$ cat src/rtl/mem_interface.sv
// Memory-side stage of the multicycle MIPS datapath: runs a req/ack transaction to
// variable-latency memory, owns IR and MDR, and stalls the Controller via MemBusy.
module mem_interface #(
    parameter int unsigned DATA_W  = 32,
    parameter int unsigned ADDR_W  = 32,
    parameter int unsigned TIMEOUT = 255
) (
    input  logic              Clk,
    input  logic              Reset,
    input  logic              MemRead,
    input  logic              MemWrite,
    input  logic              lorD,
    input  logic              IRWrite,
    input  logic [ADDR_W-1:0] PC,
    input  logic [ADDR_W-1:0] ALUOut,
    input  logic [DATA_W-1:0] B,
    output logic              MemBusy,
    output logic [DATA_W-1:0] Instr,
    output logic [DATA_W-1:0] MDR,
    output logic              BusErr,
    output logic              mem_req,
    output logic              mem_we,
    output logic [ADDR_W-1:0] mem_addr,
    output logic [DATA_W-1:0] mem_wdata,
    input  logic              mem_ack,
    input  logic [DATA_W-1:0] mem_rdata
);

    typedef enum logic [1:0] {StIdle, StReq, StDone} state_e;

    localparam logic [15:0] CntLast = 16'(TIMEOUT - 1);

    state_e              state_q, state_d;
    logic [DATA_W-1:0]   instr_q, instr_d;
    logic [DATA_W-1:0]   mdr_q, mdr_d;
    logic [ADDR_W-1:0]   addr_q, addr_d;
    logic [DATA_W-1:0]   wdata_q, wdata_d;
    logic                req_q, req_d;
    logic                we_q, we_d;
    logic                ir_sel_q, ir_sel_d;
    logic                bus_err_q, bus_err_d;
    logic [15:0]         cnt_q, cnt_d;
    logic                start;

    assign start = MemRead | MemWrite;

    always_comb begin
        state_d   = state_q;
        instr_d   = instr_q;
        mdr_d     = mdr_q;
        addr_d    = addr_q;
        wdata_d   = wdata_q;
        req_d     = req_q;
        we_d      = we_q;
        ir_sel_d  = ir_sel_q;
        bus_err_d = bus_err_q;
        cnt_d     = cnt_q;
        case (state_q)
            StIdle: begin
                if (start) begin
                    addr_d   = lorD ? ALUOut : PC;
                    wdata_d  = B;
                    we_d     = MemWrite;
                    // A simultaneous read+write is treated as a write, so the IR stays put
                    ir_sel_d = IRWrite & ~MemWrite;
                    req_d    = 1'b1;
                    cnt_d    = '0;
                    state_d  = StReq;
                end
            end
            StReq: begin
                if (mem_ack) begin
                    req_d = 1'b0;
                    if (!we_q) begin
                        mdr_d = mem_rdata;
                        if (ir_sel_q) begin
                            instr_d = mem_rdata;
                        end
                    end
                    state_d = StDone;
                end else if (cnt_q == CntLast) begin
                    bus_err_d = 1'b1;
                    req_d     = 1'b0;
                    state_d   = StDone;
                end else begin
                    cnt_d = cnt_q + 16'd1;
                end
            end
            StDone: begin
                cnt_d   = '0;
                state_d = StIdle;
            end
            default: state_d = StIdle;
        endcase
    end

    always_ff @(posedge Clk) begin
        if (Reset) begin
            state_q   <= StIdle;
            instr_q   <= '0;
            mdr_q     <= '0;
            addr_q    <= '0;
            wdata_q   <= '0;
            req_q     <= 1'b0;
            we_q      <= 1'b0;
            ir_sel_q  <= 1'b0;
            bus_err_q <= 1'b0;
            cnt_q     <= '0;
        end else begin
            state_q   <= state_d;
            instr_q   <= instr_d;
            mdr_q     <= mdr_d;
            addr_q    <= addr_d;
            wdata_q   <= wdata_d;
            req_q     <= req_d;
            we_q      <= we_d;
            ir_sel_q  <= ir_sel_d;
            bus_err_q <= bus_err_d;
            cnt_q     <= cnt_d;
        end
    end

    assign MemBusy   = (state_q == StReq) | ((state_q == StIdle) & start);
    assign Instr     = instr_q;
    assign MDR       = mdr_q;
    assign BusErr    = bus_err_q;
    assign mem_req   = req_q;
    assign mem_we    = we_q;
    assign mem_addr  = addr_q;
    assign mem_wdata = wdata_q;

endmodule

$ cat config.mk
export PLATFORM = ihp-sg13g2
export DESIGN_NAME = mem_interface
export DESIGN_NICKNAME = d
export VERILOG_FILES = /design/src/rtl/mem_interface.sv
export SDC_FILE = /design/constraint.sdc
export NUM_CORES = 1
export LEC_CHECK = 0
export ABC_AREA = 1
export BUFFER_PORTS_ARGS = -buffer_cell sg13g2_buf_2
export CAP_MARGIN = 15
export CORE_MARGIN = 20
export CORE_UTILIZATION = 51
export CTS_CLUSTER_DIAMETER = 30
export DETAILED_ROUTE_END_ITERATION = 12
export GPL_TIMING_DRIVEN = 0
export PLACE_DENSITY_LB_ADDON = 0.15
export SYNTH_ARGS = -nofsm -noshare
export SYNTH_HDL_FRONTEND = slang
export SYNTH_SLANG_ARGS = --single-unit
$ cat constraint.sdc
create_clock -name Clk -period 1.4 [get_ports Clk]
set_input_delay 0.21 -clock Clk [delete_from_list [all_inputs] [get_ports Clk]]
set_output_delay 0.21 -clock Clk [all_outputs]
set_load 0.02 [all_outputs]
$ cat ihp-sg13g2_excerpts/config.mk
# Some lines of ihp-sg13g2/config.mk
# The design's config.mk overrides what is set with ?=.
export DONT_USE_CELLS += \
sg13g2_lgcp_1 \
sg13g2_sighold \
sg13g2_slgcp_1 \
sg13g2_dfrbp_2
export IO_PLACER_V ?= Metal2
export IO_PLACER_H ?= Metal3
export CORE_MARGIN ?= 17.5
export PLACE_DENSITY ?= 0.65
export MIN_ROUTING_LAYER    ?= Metal2
export MAX_ROUTING_LAYER    ?= Metal5
$ cat ihp-sg13g2_excerpts/tech.lef
# Some lines of ihp-sg13g2/lef/sg13g2_tech.lef
LAYER Metal1
  TYPE ROUTING ;
  DIRECTION HORIZONTAL ;
  PITCH 0.42 ;
  WIDTH 0.16 ;
END Metal1
LAYER Metal2
  TYPE ROUTING ;
  DIRECTION VERTICAL ;
  PITCH 0.48 ;
  WIDTH 0.20 ;
END Metal2
LAYER Metal3
  TYPE ROUTING ;
  DIRECTION HORIZONTAL ;
  PITCH 0.42 ;
  WIDTH 0.20 ;
END Metal3
LAYER Metal4
  TYPE ROUTING ;
  DIRECTION VERTICAL ;
  PITCH 0.48 ;
  WIDTH 0.20 ;
END Metal4
LAYER Metal5
  TYPE ROUTING ;
  DIRECTION HORIZONTAL ;
  PITCH 0.42 ;
  WIDTH 0.20 ;
END Metal5
# Some lines of ihp-sg13g2/lef/sg13g2_stdcell.lef
SITE CoreSite
  CLASS CORE ;
  SIZE 0.48 BY 3.78 ;
END CoreSite
$ cat ihp-sg13g2_excerpts/setRC.tcl
# Some lines of ihp-sg13g2/setRC.tcl
# Resistance in kohm and capacitance in pF, per um of wire. Final timing uses extracted values instead.
set_layer_rc -layer Metal2 -resistance 2.53519E-03 -capacitance 1.69121E-04
set_layer_rc -layer Metal3 -resistance 1.54329E-03 -capacitance 1.82832E-04
set_layer_rc -layer Metal4 -resistance 6.31424E-04 -capacitance 1.66454E-04
set_layer_rc -layer Metal5 -resistance 6.84051E-04 -capacitance 8.57431E-05
set_wire_rc -signal -resistance 2.07259E-03 -capacitance 1.73072E-04
set_wire_rc -clock -resistance 2.48603E-03 -capacitance 1.44812E-04
$ cat ihp-sg13g2_excerpts/cells.lib
/* Excerpt of the cell library that the flow read, with its values unchanged. Cells: for some kinds
   of gate, the type with the most total area after synthesis of run 1. Some cells of the worst
   setup path after synthesis of run 1 are included. Delay tables are given for some arcs of that
   path. Everything else is left out. */
/* ihp-sg13g2/lib/sg13g2_stdcell_typ_1p20V_25C.lib */
library (sg13g2_stdcell_typ_1p20V_25C) {
  delay_model : table_lookup;
  capacitive_load_unit (1,pf);
  leakage_power_unit : "1pW";
  time_unit : "1ns";
  voltage_unit : "1V";
  nom_temperature : 25;
  nom_voltage : 1.2;
  operating_conditions (sg13g2_stdcell_typ_1p20V_25C) {
    process : 1;
    temperature : 25;
    voltage : 1.2;
  }
  lu_table_template (TIMING_DELAY_7x7ds1) {
    variable_1 : input_net_transition;
    variable_2 : total_output_net_capacitance;
  }
  cell (sg13g2_a21oi_1) {
    area : 9.072;
    cell_leakage_power : 114.477;
    pin (Y) {
      direction : "output";
      function : "!((A1*A2)+B1)";
    }
    pin (A1) {
      direction : "input";
      capacitance : 0.00301392;
    }
    pin (A2) {
      direction : "input";
      capacitance : 0.00304949;
    }
    pin (B1) {
      direction : "input";
      capacitance : 0.00287829;
    }
  }
  cell (sg13g2_dfrbpq_1) {
    area : 48.9888;
    cell_leakage_power : 510.516;
    pin (Q) {
      direction : "output";
      function : "IQ";
    }
    pin (CLK) {
      direction : "input";
      capacitance : 0.00276968;
    }
    pin (D) {
      direction : "input";
      capacitance : 0.00141962;
    }
    pin (RESET_B) {
      direction : "input";
      capacitance : 0.00508666;
    }
    ff (IQ,IQN) {
      clear : "RESET_B'";
      clocked_on : "CLK";
      next_state : "D";
    }
  }
  cell (sg13g2_inv_1) {
    area : 5.4432;
    cell_leakage_power : 63.0032;
    pin (Y) {
      direction : "output";
      function : "!(A)";
    }
    pin (A) {
      direction : "input";
      capacitance : 0.00286745;
    }
  }
  cell (sg13g2_nand2_2) {
    area : 10.8864;
    pin (Y) {
      direction : "output";
      function : "!(A*B)";
      timing () {
        related_pin : "A";
        timing_sense : negative_unate;
        timing_type : combinational;
        cell_fall (TIMING_DELAY_7x7ds1) {
          index_1 ("0.0186, 0.0966, 0.174, 0.3294, 0.6408, 1.263, 2.5074");
          index_2 ("0.001, 0.0468, 0.078, 0.1296, 0.216, 0.36, 0.6");
          values ( \
            "0.027759, 0.128487, 0.194985, 0.3049, 0.488909, 0.795165, 1.30555", \
            "0.0486642, 0.169885, 0.237191, 0.347275, 0.531201, 0.837848, 1.34838", \
            "0.0604594, 0.205843, 0.277278, 0.388975, 0.572965, 0.879277, 1.39052", \
            "0.0763355, 0.262417, 0.345925, 0.467489, 0.655471, 0.962134, 1.4726", \
            "0.099341, 0.346731, 0.452737, 0.598365, 0.809961, 1.12933, 1.64114", \
            "0.131764, 0.467953, 0.607116, 0.796369, 1.05556, 1.42464, 1.97195", \
            "0.178595, 0.631576, 0.82412, 1.07624, 1.41814, 1.88283, 2.53313" \
          );
        }
      }
    }
    pin (A) {
      direction : "input";
      capacitance : 0.00559162;
    }
    pin (B) {
      direction : "input";
      capacitance : 0.00571313;
    }
  }
  cell (sg13g2_nor2_1) {
    area : 7.2576;
    pin (Y) {
      direction : "output";
      function : "!(A+B)";
      timing () {
        related_pin : "B";
        timing_sense : negative_unate;
        timing_type : combinational;
        cell_rise (TIMING_DELAY_7x7ds1) {
          index_1 ("0.0186, 0.0966, 0.174, 0.3294, 0.6408, 1.263, 2.5074");
          index_2 ("0.001, 0.0234, 0.039, 0.0648, 0.108, 0.18, 0.3");
          values ( \
            "0.0354437, 0.167884, 0.257977, 0.406183, 0.654438, 1.06774, 1.75696", \
            "0.0583183, 0.203188, 0.293381, 0.442158, 0.690831, 1.10461, 1.79402", \
            "0.0706742, 0.236449, 0.327929, 0.476635, 0.725244, 1.14, 1.82824", \
            "0.0875366, 0.294866, 0.395804, 0.54924, 0.798443, 1.21217, 1.90141", \
            "0.110238, 0.382659, 0.507416, 0.682432, 0.944948, 1.36212, 2.05097", \
            "0.139966, 0.503209, 0.664244, 0.885028, 1.19355, 1.64636, 2.34522", \
            "0.178398, 0.659607, 0.878351, 1.16965, 1.5666, 2.11326, 2.89652" \
          );
        }
      }
    }
    pin (A) {
      direction : "input";
      capacitance : 0.00304068;
    }
    pin (B) {
      direction : "input";
      capacitance : 0.00291906;
    }
  }
  cell (sg13g2_o21ai_1) {
    area : 9.072;
    cell_leakage_power : 126.64;
    pin (Y) {
      direction : "output";
      function : "!((A1+A2)*B1)";
    }
    pin (A1) {
      direction : "input";
      capacitance : 0.00337155;
    }
    pin (A2) {
      direction : "input";
      capacitance : 0.0033406;
    }
    pin (B1) {
      direction : "input";
      capacitance : 0.00320963;
    }
  }
}
The excerpt's cells in the synthesized netlist of run 1
cells by type
  cell                           number  area (um^2)
  dfrbpq_1                       150     7348.3
  a21oi_1                        171     1551.3
  o21ai_1                        129     1170.3
  inv_1                          114     620.5
  nor2_1                         32      232.2
  nand2_2                        7       76.2
  types not in the excerpt (19)  147     1315.4
  all cells                      750     12314.3

Cell delays on the worst setup path before layout of run 1
OpenSTA, ideal clock, no wires.

start of the path
  path type = reg2reg
  clock arrival at the launching flip-flop = 0.0000 ns

arc by arc
  cell      timing arc  edge in and out  input transition (ns)  load capacitance (pF)  cell delay (ns)
  dfrbpq_1  CLK->Q      rise->rise       0.0000                 0.0145                 0.1867
  nor2_2    A->Y        rise->fall       0.0691                 0.0079                 0.0516
  nor2b_1   B_N->Y      fall->fall       0.0331                 0.0083                 0.0828
  nor2_2    B->Y        fall->rise       0.0398                 0.0262                 0.1167
  nand2_1   B->Y        rise->fall       0.1259                 0.0055                 0.0877
  nand2b_2  B->Y        fall->rise       0.0553                 0.0082                 0.0411
  nand2_2   A->Y        rise->fall       0.0368                 0.0222                 0.0815
  buf_8     A->X        fall->fall       0.0787                 0.0338                 0.1034
  nor2_1    B->Y        fall->rise       0.0300                 0.0060                 0.0688
  nor2_1    B->Y        rise->fall       0.0719                 0.0028                 0.0420
  nor3_1    C->Y        fall->rise       0.0277                 0.0014                 0.0616

end of the path
  data arrival time = 0.9239 ns
  data required time = 1.2710 ns
  slack = 0.3471 ns

==> results of run 1 <==
## metrics by stage
step | TNS (ns) | instances | area, um2
global route | 0 | 1290 | 18000
floorplan | 0 | 899 | 13400
finish | 0 | 1290 | 18000
CTS | 0 | 1285 | 17900
global placement | 0 | 1163 | 15800
detailed placement | -11.06 | 1215 | 16200
## final timing paths
| path | from | end | depth (start not counted) |
|---|---|---|---|
| setup / recovery | state_q[0] | MDR[27] | 10 |
| hold / removal | mem_rdata[17] | MDR[17] | 3 |
| setup reg to reg | state_q[0] | MDR[27] | 10 |
| hold reg to reg | mem_wdata[4] | mem_wdata[4] | 2 |
## cell usage in the layout, fill, tap and decap left out, types with 4 or more instances in the layout
cell / n
sg13g2_buf_4: 6
sg13g2_a21oi_1: 171
sg13g2_dlygate4sd3_1: 16
sg13g2_nor2b_1: 36
sg13g2_buf_2: 292
sg13g2_buf_16: 16
sg13g2_nand3_1: 4
sg13g2_o21ai_1: 129
sg13g2_dfrbpq_1: 150
sg13g2_tiehi: 150
sg13g2_buf_1: 68
sg13g2_nor2_2: 8
sg13g2_inv_1: 124
sg13g2_buf_8: 34
sg13g2_nand2_1: 22
sg13g2_nor3_1: 12
sg13g2_nor2_1: 29
sg13g2_nand2_2: 8
## state kept, by name, summed over array words and instances, names as in the netlist, 2 cells and up
register   count
mem_wdata     32
MDR           32
Instr         32
state_q        2
mem_addr      32
cnt_q         16
## power breakdown
part	switching, mW	internal [mW]
Sequential	0.104	6.21
Combinational	0.789	0.507
Clock	1.47	3.41
Total	2.36	10.1
## per-layer routing
metal	vias to the layer above	part of all wire (%)	GRT usage, %
Metal2	2861	54	28.3
Metal4	0	3.8	0.325
Metal1	3494	-	-
Metal5	-	0	0
Metal3	125	42	17.3
## layout make-up
type                    count  share of cell area (%)
inverters                 118                    3.64
clock inverters            10                   0.302
repair buffers            332                    17.0
tie cells                 150                    6.03
plain buffers              51                    2.44
clock buffers              49                    8.34
flip-flops and latches    150                    40.7
multi-input cells         430                    21.5
## cell families (layout without fill, tap and decap cells)
logic type,count (synthesis),after routing,share of synthesized area [%]
flops,150,150,59.7
compound gates,300,300,22.1
simple gates,130,130,9.27
buf+inv,169,560,8.90
other cells,1,150,0.0589
## worst max-delay path: stages, from the launching register on
cell,delay [ns]
sg13g2_dfrbpq_1,0.20
sg13g2_inv_1,0.05
sg13g2_nor2_2,0.07
sg13g2_nand2_2,0.07
sg13g2_nor2_2,0.07
sg13g2_buf_4,0.11
sg13g2_buf_4,0.12
sg13g2_buf_2,0.10
sg13g2_buf_1,0.18
sg13g2_o21ai_1,0.10
sg13g2_a21oi_1,0.09
## what timing repair did
action | 4_1_cts | 5_1_grt
pin swaps | 1 | 2
hold buffers | 11 | 5
gates resized for setup | 11 | 10
setup buffers | 0 | 0
endpoints found under the setup margin | 60 | 58
hold endpoints to repair | 12 | 5
==> flow_metrics.env, run 1 <==
export IMPL_finish_net_count=1417
export IMPL_p_leak_nw=472
export IMPL_die_area_mm2=0.0382
export IMPL_cts_max_path_buffers=3
export IMPL_final_max_slew_violation_count=0
export IMPL_yosys_area_top_type_share_pct=59.7
export IMPL_clk_pin_slew_ns=0.03
export IMPL_grtUsageTotal_pct=11.2
export IMPL_cts_sink_count=150
export IMPL_pre_cts_slack_ns=-0.271
export IMPL_slew_limit_headroom_pct=91.3
export IMPL_drv_fanout=1
export IMPL_yosysSeqAreaShare_pct=59.7
export IMPL_netlist_cell_type_count=25
export IMPL_worst_setup_margin_ns=0.111
export IMPL_via_per_inst=5.02
export IMPL_power_per_cell_area_mw_per_mm2=692
export IMPL_max_vdd_ir_drop_v=0.0108
export IMPL_first_pass_grt_wire_length_mm=47.7
export IMPL_fmaxAchievable_mhz=776
export IMPL_cts_tree="done"
export IMPL_cts_buffers=49
export IMPL_netlist_top_cell_by_area="sg13g2_dfrbpq_1"
export IMPL_number_of_inserted_diodes=0
export IMPL_yosys_cell_count_top_type="sg13g2_a21oi_1"
export IMPL_clk_insertion_delay_late_ns=0.38
export IMPL_setup_crit_path_kind="reg2reg"
export IMPL_syn_cell_area_mm2=0.0123
export IMPL_violated_checks="fanout limit"
export IMPL_cts_htree_levels=5
export IMPL_post_route_min_period_ns=1.29
export IMPL_utilization_pct=77.0
export IMPL_count_of_yosys_warnings_during_synthesis=1
export IMPL_buffer_ports_inserted=264
export IMPL_die_width_um=195
export IMPL_max_slew_worst_pin_slew_ns=0.217
export IMPL_finalWeightedCongestion=0.640
export IMPL_crit_path_start_kind="flop"
export IMPL_routed_wirelength_normalized_by_instance_count_um=25.0
export IMPL_initial_antenna_violation_count=0
export IMPL_netlist_top_cells_area="sg13g2_dfrbpq_1 (60%), sg13g2_a21oi_1 (13%), sg13g2_o21ai_1 (9.5%)"
export IMPL_postRouteWirelength_mm=32.3
export IMPL_first_drt_pass_iteration_count=4
export IMPL_endpoint_kind_of_the_worst_setup_timing_path="flop"
export IMPL_yosys_register_bits=150
export IMPL_ys_dominant_reg_cell="sg13g2_dfrbpq_1"
export IMPL_drc_errors=0
export IMPL_wirelength_metal2_mm=17.4
export IMPL_drt_first_iter_violations=349
export IMPL_report_final_hold_viol_count=0
export IMPL_multi_input_comb_area_mm2=0.00388
export IMPL_grt_start_max_net_pins=17
export IMPL_synthesis_area_per_instance_um2=16.4
export IMPL_sum_of_internal_switching_and_leakage_power_mw=12.5
export IMPL_synth_cells=750
export IMPL_cap_viol_max_count=0
export IMPL_hold_path_class="in2reg"
export IMPL_core_area_mm2=0.0234
export IMPL_detailroute_wirelength_metal3_mm=13.7
export IMPL_report_final_setup_viol=0
export IMPL_grt_remaining_overflow=0
export IMPL_regArea_mm2=0.00735
export IMPL_dpl_hpwl_mm=25.9
export IMPL_die_y_um=195
export IMPL_well_tap_count=0
export IMPL_critical_path_peak_fanout=8
export IMPL_run_status="finished, violations left"
export IMPL_cts_root_buf="sg13g2_buf_8"
export IMPL_timing_hold_ws_ns=0.0229
export IMPL_start_util_pct=52.5
export IMPL_final_antenna_net_count=0
export IMPL_most_common_library_cells_after_synthesis="sg13g2_a21oi_1 (171), sg13g2_dfrbpq_1 (150), sg13g2_o21ai_1 (129)"
export IMPL_pin_count=267
export IMPL_detailroute_wirelength_metal4_mm=1.23
export IMPL_cp_required_ns=1.65
export IMPL_first_global_vias=6651
export IMPL_rows=40
export IMPL_rsz0062_at_grt="false"
export IMPL_nFillCells=1029
export IMPL_regToRegSetupSlack_ns=0.11
export IMPL_drive_above_1_share_pct=29.0
export IMPL_syn_to_final_growth_pct=46.5
export IMPL_fin_worst_skew_ns=0.0240
export IMPL_period_utilization_pct=92.1
export IMPL_timing_critical_path_arrival_ns=1.54
export IMPL_detailroute_via_count=6480
Power figures use the tool's default switching activity.
==> inputs of run 2 (changes only) <==
--- a/config.mk
+++ b/config.mk
@@ -6,12 +6,12 @@
 export NUM_CORES = 1
 export LEC_CHECK = 0
 export ABC_AREA = 1
-export BUFFER_PORTS_ARGS = -buffer_cell sg13g2_buf_2
 export CAP_MARGIN = 15
 export CORE_MARGIN = 20
-export CORE_UTILIZATION = 51
+export CORE_UTILIZATION = 65
 export CTS_CLUSTER_DIAMETER = 30
 export DETAILED_ROUTE_END_ITERATION = 12
+export DONT_BUFFER_PORTS = 1
 export GPL_TIMING_DRIVEN = 0
 export PLACE_DENSITY_LB_ADDON = 0.15
 export SYNTH_ARGS = -nofsm -noshare
==> constraint.sdc (replaced) <==
create_clock -name Clk -period 1.7 [get_ports Clk]
set_input_delay 0.255 -clock Clk [delete_from_list [all_inputs] [get_ports Clk]]
set_output_delay 0.255 -clock Clk [all_outputs]
set_load 0.02 [all_outputs]
==> flow_metrics.env, run 2 (synthesis results as in run 1) <==
export IMPL_post_cts_setup_buffers=0
export IMPL_power_per_cell_area_mw_per_mm2=530
export IMPL_endpoint_kind_of_the_worst_setup_timing_path="flop"
export IMPL_place_inst=947
export IMPL_rsz0062_at_grt="false"
export IMPL_cts_sink_count=150
export IMPL_final_common_cell="sg13g2_a21oi_1"
export IMPL_run_status="finished, violations left"
export IMPL_layout_cells_non_filler=1102
export IMPL_critical_path_peak_fanout=8
export IMPL_fin_worst_skew_ns=0.0140
export IMPL_final_cell_mix="sg13g2_a21oi_1 (171), sg13g2_dfrbpq_1 (150), sg13g2_tiehi (150)"
export IMPL_postRouteWirelength_mm=35.3
export IMPL_fmaxAchievable_mhz=621
export IMPL_setup_crit_path_kind="in2reg"
export IMPL_detailroute_via_count=6789
export IMPL_buffer_ports_inserted=0
export IMPL_finish_net_count=1229
export IMPL_grt_remaining_overflow=0
export IMPL_finalWeightedCongestion=0.628
export IMPL_routed_wirelength_normalized_by_instance_count_um=32.0
export IMPL_violated_checks="fanout limit"
export IMPL_final_max_slew_violation_count=0
export IMPL_core_area_mm2=0.0182
export IMPL_p_leak_nw=261
export IMPL_drive_above_1_share_pct=8.80
export IMPL_die_y_um=178
export IMPL_final_antenna_net_count=0
export IMPL_drc_errors=0
export IMPL_report_final_setup_viol=0
export IMPL_drv_fanout=1
export IMPL_slew_limit_headroom_pct=91.4
export IMPL_start_util_pct=67.8
export IMPL_grtUsageTotal_pct=14.5
export IMPL_cts_root_buf="sg13g2_buf_4"
export IMPL_nFillCells=522
export IMPL_first_pass_grt_wire_length_mm=50.2
export IMPL_cts_tree="done"
export IMPL_well_tap_count=0
export IMPL_dpl_hpwl_mm=24.5
export IMPL_first_drt_pass_iteration_count=5
export IMPL_via_per_inst=6.16
export IMPL_syn_to_final_growth_pct=31.5
export IMPL_report_final_hold_viol_count=0
export IMPL_period_utilization_pct=94.8
export IMPL_number_of_inserted_diodes=0
export IMPL_cts_htree_levels=5
export IMPL_die_width_um=178
export IMPL_first_global_vias=6501
export IMPL_clk_pin_slew_ns=0.04
export IMPL_drt_first_iter_violations=576
export IMPL_timing_critical_path_arrival_ns=1.91
export IMPL_cp_required_ns=2.00
export IMPL_cts_buffers=49
export IMPL_crit_path_start_kind="primary input"
export IMPL_pin_count=267
export IMPL_hold_path_class="in2reg"
export IMPL_grt_start_max_net_pins=17
export IMPL_rows=35
export IMPL_initial_antenna_violation_count=0
export IMPL_max_vdd_ir_drop_v=0.0257
export IMPL_clk_insertion_delay_late_ns=0.43
export IMPL_post_route_min_period_ns=1.61
export IMPL_die_area_mm2=0.0316
export IMPL_max_slew_worst_pin_slew_ns=0.217
export IMPL_timing_hold_ws_ns=0.00183
export IMPL_tns_ns=0
export IMPL_cap_viol_max_count=0
export IMPL_cts_max_path_buffers=3
[run 2: cell count changes in the layout (fill, tap and decap cells not counted)]
cell and delta:
sg13g2_nand2_2 -1, sg13g2_nor2_2 -2, sg13g2_buf_8 -17, sg13g2_nor2_1 +2, sg13g2_buf_1 +10, sg13g2_nand2_1 +1
sg13g2_dlygate4sd3_1 +76, sg13g2_buf_4 +30, sg13g2_buf_16 -16, sg13g2_buf_2 -271
[run 2: what timing repair did]
item,CTS,global route
endpoints found under the hold margin,116,4
hold buffers,88,4
setup endpoints to repair,0,13
resized for setup,0,5
[run 2: worst max-delay path, stage by stage]
cell	delay, ns
sg13g2_dlygate4sd3_1	0.38
sg13g2_buf_2	0.10
sg13g2_buf_1	0.15
sg13g2_inv_1	0.09
sg13g2_buf_2	0.11
sg13g2_buf_1	0.18
sg13g2_buf_1	0.15
sg13g2_buf_1	0.21
sg13g2_o21ai_1	0.17
sg13g2_a21oi_1	0.11
[run 2: final timing paths]
check                           startpoint          end  slack, ns  cells past startpoint
worst min-delay path             ALUOut[2]  mem_addr[2]      0.002                      2
worst max register to register  state_q[0]       MDR[9]       0.11                     12
worst max-delay path                 Reset    Instr[19]       0.09                     10
worst min register to register   cnt_q[13]    cnt_q[13]       0.32                      2
[run 2: stage by stage]
step	total power [mW]	area (um2)	setup WS, ns	util (%)
finish	8.59	16200	0.0891	89.2
global route	8.83	16200	0.0104	89.2
CTS	8.50	16100	0.00791	88.6
detailed placement	5.99	13700	0.0226	75.7
global placement	5.91	13400	0.471	73.8
floorplan	5.76	13400	0.604	-
[run 2: final cells by class]
class,instances,area [um2],share of cell area [%]
Multi-Input combinational cell,430,3870,23.9
Inverter,118,657,4.06
Clock inverter,10,54.4,0.336
Buffer,51,439,2.71
Tie cell,150,1090,6.72
Timing Repair Buffer,144,1890,11.7
Clock buffer,49,856,5.29
Sequential cell,150,7350,45.4
[run 2: metal layers]
| metal | part of all wire [%] | GRT usage, % | up-vias | routed length (um) |
|---|---|---|---|---|
| Metal5 | 0.062 | 0 | - | 22 |
| Metal3 | 38 | 19.3 | 479 | 13400 |
| Metal1 | - | - | 3124 | - |
| Metal2 | 53 | 40.0 | 3182 | 18600 |
| Metal4 | 9.0 | 1.16 | 4 | 3180 |
[run 2: power by group]
part / total, mW / internal [mW] / switching [mW]
sequential: 5.40 / 5.10 / 0.298
clock: 2.44 / 1.42 / 1.03
combinational: 0.746 / 0.301 / 0.444
total: 8.59 / 6.82 / 1.77
